`config.mk`:
```
export PLATFORM = ihp-sg13g2
export DESIGN_NAME = unidad_busqueda
export DESIGN_NICKNAME = d
export VERILOG_FILES = /design/src/rtl/unidad_busqueda.sv
export SDC_FILE = /design/constraint.sdc
export NUM_CORES = 1
export LEC_CHECK = 0
export CAP_MARGIN = 20
export CORE_ASPECT_RATIO = 1.2
export CORE_UTILIZATION = 28
export CTS_CLUSTER_SIZE = 7
export DETAILED_ROUTE_END_ITERATION = 7
export DONT_BUFFER_PORTS = 1
export SLEW_MARGIN = 20
export SYNTH_ARGS = -nofsm -noshare
export SYNTH_HDL_FRONTEND = slang
export SYNTH_SLANG_ARGS = --single-unit
export TNS_END_PERCENT = 50
```
`constraint.sdc`:
```
create_clock -name clk -period 1.5 [get_ports clk]
set_input_delay 0.225 -clock clk [delete_from_list [all_inputs] [get_ports clk]]
set_output_delay 0.225 -clock clk [all_outputs]
set_load 0.005 [all_outputs]
```
`src/rtl/unidad_busqueda.sv`:
```
// Instruction-fetch stage: PC, IF/ID register, stall/branch/halt handling.
// Optional retired-fetch counter enabled by defining UNIDAD_BUSQUEDA_CONTADOR_EN.
module unidad_busqueda #(
  parameter int unsigned            ANCHO_DIR = 8,
  parameter logic [ANCHO_DIR-1:0]   PC_INICIO = '0,
  parameter logic [31:0]            INST_HALT = 32'hFFFF_FFFF
) (
  input  logic                 clk,
  input  logic                 rst,
  input  logic                 stall,
  input  logic                 salto_en,
  input  logic [ANCHO_DIR-1:0] salto_dir,
  input  logic [31:0]          inst_mem,
  output logic [ANCHO_DIR-1:0] dir,
  output logic [31:0]          inst_if_id,
  output logic [ANCHO_DIR-1:0] pc4_if_id,
  output logic                 valido,
  output logic                 detenido,
`ifdef UNIDAD_BUSQUEDA_CONTADOR_EN
  output logic [15:0]          cuenta_inst,
`endif
  output logic                 err_alineacion
);

  typedef enum logic [1:0] {
    ARRANQUE = 2'd0,
    BUSQUEDA = 2'd1,
    DETENIDO = 2'd2
  } estado_t;

  estado_t              estado;
  logic [ANCHO_DIR-1:0] pc;
  logic [ANCHO_DIR-1:0] pc_mas4;
  logic [ANCHO_DIR-1:0] objetivo;

  assign dir      = pc;
  assign pc_mas4  = ANCHO_DIR'(pc + ANCHO_DIR'(4));
  assign objetivo = {salto_dir[ANCHO_DIR-1:2], 2'b00};

  // Branch beats stall beats normal fetch; halt word freezes the stage.
  always_ff @(posedge clk or posedge rst) begin
    if (rst) begin
      estado         <= ARRANQUE;
      pc             <= PC_INICIO;
      inst_if_id     <= '0;
      pc4_if_id      <= '0;
      valido         <= 1'b0;
      detenido       <= 1'b0;
      err_alineacion <= 1'b0;
`ifdef UNIDAD_BUSQUEDA_CONTADOR_EN
      cuenta_inst    <= '0;
`endif
    end else begin
      case (estado)
        ARRANQUE: estado <= BUSQUEDA;
        BUSQUEDA: begin
          if (salto_en) begin
            pc         <= objetivo;
            inst_if_id <= '0;
            valido     <= 1'b0;
            if (salto_dir[1:0] != 2'b00) err_alineacion <= 1'b1;
          end else if (!stall) begin
            if (inst_mem == INST_HALT) begin
              inst_if_id <= '0;
              valido     <= 1'b0;
              detenido   <= 1'b1;
              estado     <= DETENIDO;
            end else begin
              inst_if_id <= inst_mem;
              pc4_if_id  <= pc_mas4;
              valido     <= 1'b1;
              pc         <= pc_mas4;
`ifdef UNIDAD_BUSQUEDA_CONTADOR_EN
              if (cuenta_inst != 16'hFFFF) cuenta_inst <= 16'(cuenta_inst + 16'd1);
`endif
            end
          end
        end
        DETENIDO: estado <= DETENIDO;
        default:  estado <= ARRANQUE;
      endcase
    end
  end

endmodule

```
### Yosys cells after proc, flatten, opt, wreduce, memory -nomap -nowiden

Index checks and enable logic that the tools add are counted.

* bits in registers: 53
* bits of input ports: 44
* output and inout port bits: 51

* add/subtract/negate cells: 1
* eq/ne operators: 8
* muxes and demuxes: 13
* bitwise gates (word level): 3
* reduce and logical (&&, ||, !) cells: 8

Operator list (number)
* $mux 32: 3
* $eq 32x32->1 const B: 1
* $mux 8: 3
* $reduce_and 3->1: 3
* $add 8x3->8 const B: 1
* $ne 2x2->1 const B: 4
* $reduce_and 4->1: 2
* $mux 2: 3
* $pmux 2 s3: 1
* $mux 1: 3
* $not 1->1: 3
* $eq 2x1->1 const B: 1
* $eq 2x2->1 const B: 1
* $logic_not 2->1: 1
* $ne 2x1->1 const B: 1
* $reduce_and 2->1: 1
* $reduce_bool 2->1: 1

### Logic depth before layout (Yosys ltp)

Gate-level depths: netlist (run 1).

* depth in word-level cells: 5
* depth in mapped cells: 7
* depth with buffers taken out: 5

### Worst setup path before layout (run 1)

OpenSTA, ideal clock, no wires.

* path kind: input -> register
* start: in inst_mem[25]
* end: reg inst_if_id[10]
* setup time: 0.119 ns
* data arrival time: 0.957 ns
* slack: 0.424 ns
* stages on the path: 6
* cell sequence: nand4_1 > nor4_2 > a21oi_1 > buf_4 > buf_8 > a21o_1

* word-level cells in the longest chain between the ends: 4

Ends and longest elaborated chain
* start, declared: RTL line 13 `input logic [31:0] inst_mem,`
* $eq 32x32->1: RTL line 63 `if (inst_mem == INST_HALT) begin`
* $mux 32: RTL line 63
* $mux 32: RTL line 62 `end else if (!stall) begin`
* $mux 32: RTL line 57 `if (salto_en) begin`
* end signal, assigned: RTL line 69 `inst_if_id <= inst_mem;`
* end, declared: RTL line 15 `output logic [31:0] inst_if_id,`

Every way passes these cells. The select of a mux whose other input is x is not followed.
A chain may end at the register's enable or synchronous reset.

### Final worst setup path (run 1)

* start: reg estado[0]
* end: reg inst_if_id[30]

* word-level cells in the longest chain between the ends: 2

Ends and longest elaborated chain
* start, declared: RTL line 31 `estado_t estado;`
* start signal, assigned: RTL line 43 `estado <= ARRANQUE;`
* start signal, assigned: RTL line 55 `ARRANQUE: estado <= BUSQUEDA;`
* start signal, assigned: RTL line 67 `estado <= DETENIDO;`
* $eq 2x1->1: RTL line 54 `case (estado)`
* $reduce_and 2->1 (no line)

Every way passes these cells.

==> flow_summary.ini, run 1 <==
[sta]
fin_setup_tns_ns = 0
setup_viol = 0
finalHoldViolations = 0
worst_slew_pin_slew_ns = 0.270
slew_headroom = 0.892
finalCritPeriodShare = 0.810
rsz0062_at_grt = no
min_period_ns = 1.22
clock.fmax_mhz = 823
drv_slew = 0
drv_fanout = 0
fin_worst_skew_ns = 0.00369

[cts]
numCtsBuffers = 9
clock_tree.buffer_depth = 2
postCtsResizedCells = 0
cts_sinks = 49
worstSkewPairLatency_ns = 0.23
cts_tree = done
clk_pin_slew_ns = 0.05
root_buffer = buf_4
cts_setup_buffers = 0
hold_buffers = 0
htreeDepth = 3

[route]
drt_wl_total_mm = 9.01
ant_nets = 0
metal4_wirelength_um = 15
drt_pass1_iterations = 4
metal3_length_mm = 4.23
wl_metal2_mm = 4.76
drtIter0Drc = 66
viasPerCell = 6.50
post_drt_wl_per_cell_um = 36.5
dr.max_layer_used = Metal4
drc_errors = 0
vias = 1606

[cells_and_area]
diodes = 0
drive_gt1_frac = 0.0648
seq_area_um2 = 2400
nFillCells = 955
nNetsFinal = 286
syn2layout_area_growth_pct = 5.97
multi_input_area_um2 = 1510

[place]
post-dp-hpwl_mm = 7.42
placement.io_buffers = 0
gp_congestion = 0.524

[worst_setup_path]
end_kind = flop
worst_setup_path_start_kind = flop
crit_type = flop to flop
arrival_ns = 1.33
cp_max_fo = 8
worstPathRequired_ns = 1.62

[synthesis]
yosysWarnings = 1
synth_top_flop_cell = dfrbpq_1
synth.ff_latch_count = 49
synth_area_um2 = 4100
synthCells = 218
synth.yosys.seq_area_share = 0.585
yosysUniqueCellTypes = 25
syn_area_per_cell_um2 = 18.8

[die]
taps = 0
initial_core_util = 0.291
dieArea_um2 = 24400
row_count = 34
die_w_um = 146
fp.dieH_um = 168
coreArea_um2 = 14100
ioPinCount = 95

[pwr]
ir_drop_v = 0.00463
power_mw = 2.61
powerDensity_nw_per_um2 = 599
p_leak_nw = 624

[grt]
grt_start_max_net_pins = 9
grt-ovfl-total = 0
grt_pass1_vias = 1719
antenna_found_initial = 0
grt_pass1_wl_mm = 13.2
grt.total_usage = 0.0511

[min_path]
hp-class = primary input to flop

[outcome]
status = complete, no violations

[job]
drv_cap = 0
## Yosys cell counts (5+ instances only)
cell	number	area [um2]
a21o_1	34	432
a21oi_1	7	63.5
a22oi_1	5	54.2
and2_1	33	299
buf_1	8	58.1
dfrbpq_1	49	2400
inv_1	5	27.2
nand2_1	11	79.8
nand2b_1	6	54.4
nand4_1	10	109
nor2_1	13	94.3
o21ai_1	9	81.6
## logic make-up after synthesis
logic type / share of synthesized area
AND/OR/NAND/NOR: 0.193
other: 0.00177
XOR/XNOR: 0.0177
AO/OA/AOI/OAI: 0.154
flip-flops: 0.585
buffers and inverters: 0.0447
multiplexers: 0.00442
## state kept, by name (all words and copies together), names as in the netlist
register        count
detenido            1
err_alineacion      1
valido              1
pc4_if_id           6
estado              2
dir                 6
inst_if_id         32
## metrics by stage
step           hold WS, ns  setup slack [ns]  instances   util  area [um2]
4_1_cts             0.0960             0.261        247  0.308        4350
6_report             0.109             0.285        247  0.308        4350
2_1_floorplan        0.264             0.210        221      -        4130
3_3_place_gp         0.282             0.159        231  0.296        4180
3_5_place_dp         0.284             0.160        231  0.296        4180
5_1_grt             0.0714             0.150        247  0.308        4350
## critical path: stages (launching register included)
cell      delay, ns
dfrbpq_1       0.22
nor2b_1        0.18
nand2_1        0.14
a21oi_1        0.11
buf_1          0.14
buf_1          0.17
a21o_1         0.14
## where the power goes
| group | internal, mW | switching [mW] |
|---|---|---|
| sequential | 1.86 | 0.0634 |
| clock | 0.235 | 0.292 |
| combinational | 0.0701 | 0.0864 |
| total | 2.16 | 0.442 |
## final timing paths
check,startpoint,endpoint,slack (ns),cells past startpoint
min in group asynchronous,rst,err_alineacion,0.28,1
setup / recovery,estado[0],inst_if_id[30],0.28,6
hold reg to reg,estado[1],estado[0],0.31,1
hold / removal,inst_mem[31],inst_if_id[31],0.11,1
max in group asynchronous,rst,inst_if_id[2],0.86,3
setup reg to reg,estado[0],inst_if_id[30],0.28,6
## layout by cell type (no fill, tap or decap)
cell       n
nor3_1     4
dfrbpq_1  49
o21ai_1    9
a22oi_1    5
buf_8      1
buf_2      3
buf_4     10
nand4_1   10
nand3_1    4
nor4_2     2
and2_1    33
xor2_1     2
nor2_1    13
buf_1     20
nand2b_1   6
nor4_1     1
tielo      4
a21o_1    34
or2_1      1
a21oi_1    7
nor2b_1    2
xnor2_1    3
inv_1     12
mux2_1     1
nand2_1   11
## cell type report
| type | count | share of cell area |
|---|---|---|
| Multi-Input combinational cell | 148 | 0.348 |
| Timing Repair Buffer | 25 | 0.0484 |
| Clock inverter | 7 | 0.00876 |
| Tie cell | 4 | 0.00668 |
| Inverter | 5 | 0.00626 |
| Clock buffer | 9 | 0.0300 |
| Sequential cell | 49 | 0.552 |
## layer usage
metal	GRT usage	up-vias
Metal1	-	837
Metal2	0.123	765
Metal3	0.0857	4
Metal4	0	0
Metal5	0	-
Power figures use the tool's default switching activity.
==> inputs of run 2 (changes only) <==
- clock period: 1.5 -> 1.2 ns (I/O delays scaled with it)
==> run 2 against run 1 <==
Net effect: sequential power up 25%; clock skew down 0.00053 ns; worst hold slack worse by 0.041 ns; critical path type unchanged; largest cell class unchanged; wire length down 3.2%; register-to-register slack worse by 0.14 ns; critical path depth down 1; sequential share of layout area down 1.0 points; critical endpoint is now dir[7]; highest routed layer unchanged; core utilization up 0.58 points.
==> flow_summary.ini, run 2 (synthesized netlist as in run 1, its figures left out) <==
[die]
fp.dieH_um = 168
taps = 0
die_w_um = 146
ioPinCount = 95
dieArea_um2 = 24400
row_count = 34
initial_core_util = 0.291
coreArea_um2 = 14100

[cells_and_area]
final_cell_mix = dfrbpq_1, a21o_1, and2_1
syn2layout_area_growth_pct = 7.96
final_cell_area_um2 = 4430
largest_reg_flops = 32
largest_register = inst_if_id
diodes = 0
nNetsFinal = 289
layout_commonest_cell = dfrbpq_1
drive_gt1_frac = 0.104
final_cells = 250

[cts]
worstSkewPairLatency_ns = 0.23
htreeDepth = 3
root_buffer = buf_4
hold_buffers = 0
cts_sinks = 49
cts_setup_buffers = 0
postCtsResizedCells = 0
clk_pin_slew_ns = 0.05
numCtsBuffers = 9
cts_tree = done
clock_tree.buffer_depth = 2

[worst_setup_path]
rr_worst_depth = 5
timing.rr.end = dir[7]
worst_setup_path_start_kind = flop
crit_type = flop to flop
end_kind = flop
timing.rr.start = dir[2]
reg2reg_slack_ns = 0.14
worstPathRequired_ns = 1.31
cp_max_fo = 8
arrival_ns = 1.17
cp-startpoint = dir[2]

[route]
drtIter0Drc = 64
metal4_wirelength_um = 45
post_drt_wl_per_cell_um = 34.9
drt_wl_total_mm = 8.72
viasPerCell = 6.39
vias = 1597
ant_nets = 0
drc_errors = 0
wl_metal2_mm = 4.74
drt_pass1_iterations = 4
metal3_length_mm = 3.93

[grt]
antenna_found_initial = 0
grt_pass1_vias = 1688
grt_start_max_net_pins = 9
grt.total_usage = 0.0495
grt-ovfl-total = 0
grt_pass1_wl_mm = 12.9

[sta]
setup_viol = 0
slew_headroom = 0.895
rsz0062_at_grt = no
fin_worst_skew_ns = 0.00316
worst_slew_pin_slew_ns = 0.262
min_period_ns = 1.06
finalHoldViolations = 0
finalCritPeriodShare = 0.881
drv_slew = 0
timing.hold.ws_ns = 0.0680
drv_fanout = 0
clock.fmax_mhz = 946

[job]
drv_cap = 0

[min_path]
hold_start = inst_mem[3]
holdPathEnd = inst_if_id[3]
hold_depth = 1
hp-class = primary input to flop

[pwr]
powerDensity_nw_per_um2 = 738
ir_drop_v = 0.00654
p_leak_nw = 623

[place]
placement.io_buffers = 0
dpl-instance-area_um2 = 4260
post-dp-hpwl_mm = 7.08
dpl.cell_count = 234
gp_congestion = 0.514

[outcome]
status = complete, no violations
==> run 2: changes by cell type in the layout (fill, tap and decap cells not counted) <==
cell / change
buf_4: +7
buf_1: -5
a21oi_1: -1
a21oi_2: +1
buf_2: +1
inv_1: -1
inv_2: +1
==> run 2: layer usage <==
| layer | vias up | part of all wire | GRT usage |
|---|---|---|---|
| Metal4 | 0 | 0.0052 | 0 |
| Metal1 | 848 | - | - |
| Metal2 | 740 | 0.54 | 0.123 |
| Metal5 | - | 0 | 0 |
| Metal3 | 9 | 0.45 | 0.0803 |
==> run 2: power by group <==
group	internal, mW	total (mW)	switching [mW]
Clock	0.294	0.667	0.373
Combinational	0.0949	0.201	0.106
Sequential	2.32	2.40	0.0765
Total	2.71	3.27	0.555
==> run 2: worst max path at each step <==
| stage | to | slack, ns | cells after the start |
|---|---|---|---|
| detailed placement | inst_if_id[20] | -0.11 | 6 |
| global placement | inst_if_id[20] | -0.13 | 6 |
| floorplan | inst_if_id[10] | 0.17 | 6 |
| finish | dir[7] | 0.14 | 5 |
| global route | pc4_if_id[6] | 0.02 | 7 |
| CTS | inst_if_id[20] | 0.09 | 6 |
==> run 2: metrics by stage <==
stage	setup WS [ns]	total power, mW	util	setup TNS (ns)
after floorplan	0.169	2.55	-	0
after global placement	-0.134	2.63	0.301	-4.58
after detailed placement	-0.113	2.64	0.301	-3.79
after CTS	0.0875	3.30	0.313	0
after global routing	0.0240	3.40	0.314	0
final	0.143	3.27	0.314	0
==> run 2: final cells by class <==
class	instances	area (um2)
clock inverter	7	38.1
tie	4	29.0
timing repair buffer	28	285
multi-input combinational	148	1520
clock buffer	9	131
fill	938	9700
inverter	5	29.0
sequential	49	2400
==> run 2: critical path, cell delays in order, from the launching register on <==
cell      delay [ns]
dfrbpq_1        0.29
nand4_1         0.15
nor2_1          0.19
nand3_1         0.13
mux2_1          0.13
nand4_1         0.04
==> inputs of run 3 (changes only) <==
- PLACE_DENSITY_LB_ADDON: default -> 0.3
==> run 3 against run 2 <==
Net effect: cell count is 1.6% higher; sequential power is essentially flat; first-iteration DRC count fell by 16%; core utilization is 0.19 points higher; largest cell class unchanged; total power about the same; combinational power up 10%; cell area up 0.61%; critical path type unchanged.
==> flow_summary.ini, run 3 (synthesized netlist as in run 1, its figures left out) <==
[cells_and_area]
drive_gt1_frac = 0.0984
final_cells = 254
diodes = 0
largest_reg_flops = 32
nFillCells = 922
syn2layout_area_growth_pct = 8.62
final_util = 0.316
layout_commonest_cell = dfrbpq_1
final_cell_area_um2 = 4460
largest_register = inst_if_id
nNetsFinal = 293
final_cell_mix = dfrbpq_1, a21o_1, and2_1

[sta]
clock.fmax_mhz = 925
finalCritPeriodShare = 0.901
drv_slew = 0
fin_setup_tns_ns = 0
slew_headroom = 0.893
fin_worst_skew_ns = 0.00560
min_period_ns = 1.08
rsz0062_at_grt = no
setup_viol = 0
layout_setup_ws_ns = 0.119
worst_slew_pin_slew_ns = 0.268
timing.hold.ws_ns = 0.0605
finalHoldViolations = 0
drv_fanout = 0

[worst_setup_path]
crit_chain = nand2b_1, a21o_1, buf_8, buf_2, and2_1, a21o_1
cp_common_cell = a21o_1
worstPathRequired_ns = 1.32
cp_max_fo = 8
critPathBufInv = 2
end_kind = flop
crit_type = flop to flop
slowest_stage = dfrbpq_1
crit_path_max_incr_delay_ns = 0.21
critPathTopFamily = compound AO/OA/AOI/OAI gates
arrival_ns = 1.20
worst_setup_path_start_kind = flop

[grt]
grt-ovfl-total = 0
grt_pass1_wl_mm = 13.4
grt.total_usage = 0.0516
antenna_found_initial = 0
grt_pass1_vias = 1763
grt_start_max_net_pins = 9

[route]
drtIter0Drc = 54
wl_metal2_mm = 4.82
metal4_wirelength_um = 116
drt_pass1_iterations = 4
drt_wl_total_mm = 9.01
metal3_length_mm = 4.08
drc_errors = 0
ant_nets = 0
post_drt_wl_per_cell_um = 35.5
vias = 1652
dr.max_layer_used = Metal4
viasPerCell = 6.50

[cts]
postCtsResizedCells = 0
clock_tree.buffer_depth = 2
cts_sinks = 49
clk_pin_slew_ns = 0.05
cts_tree = done
worstSkewPairLatency_ns = 0.24
cts_setup_buffers = 0
root_buffer = buf_4
numCtsBuffers = 9
hold_buffers = 0
htreeDepth = 3

[die]
initial_core_util = 0.291
dieArea_um2 = 24400
fp.dieH_um = 168
die_w_um = 146
ioPinCount = 95
coreArea_um2 = 14100
row_count = 34
taps = 0

[pwr]
power_mw = 3.27
p_leak_nw = 626
p_switching_uw = 555
power.share.switching = 0.170
clkPwrFrac = 0.203
ir_drop_v = 0.00429
powerDensity_nw_per_um2 = 734
p_int_mw = 2.72
seqPwrFrac = 0.730
power_frac_comb = 0.068

[place]
dpl.cell_count = 238
gp_congestion = 0.528
pre_cts_ws_ns = -0.0589
post-dp-hpwl_mm = 7.45
placement.io_buffers = 0
dpl-instance-area_um2 = 4280

[outcome]
status = complete, no violations

[min_path]
hp-class = primary input to flop

[job]
drv_cap = 0
[run 3: worst paths after layout]
path | start | slack, ns | cells after the start | to
worst max-delay path | estado[1] | 0.12 | 6 | inst_if_id[0]
worst min-delay path | inst_mem[10] | 0.06 | 1 | inst_if_id[10]
worst max register to register | estado[1] | 0.12 | 6 | inst_if_id[0]
worst min register to register | estado[1] | 0.30 | 1 | estado[0]
max in group asynchronous | rst | 0.67 | 3 | inst_if_id[7]
min in group asynchronous | rst | 0.12 | 1 | estado[1]
[run 3: layout make-up]
class | count | area (um2) | area share
sequential | 49 | 2400 | 0.538
multi-input combinational | 148 | 1520 | 0.341
timing repair buffer | 32 | 308 | 0.0692
clock buffer | 9 | 131 | 0.0293
clock inverter | 7 | 38.1 | 0.00855
inverter | 5 | 29.0 | 0.00651
tie | 4 | 29.0 | 0.00651
[run 3: power groups by stage]
stage	Clock [mW]	Sequential, mW	Combinational, mW
detailed placement	0	2.42	0.222
global placement	0	2.42	0.220
finish	0.664	2.39	0.221
floorplan	0	2.40	0.154
CTS	0.686	2.39	0.224
global route	0.750	2.40	0.250
[run 3: routing by layer]
layer,vias up,GRT usage
Metal3,23,0.0807
Metal5,-,0
Metal4,0,0
Metal1,847,-
Metal2,782,0.132
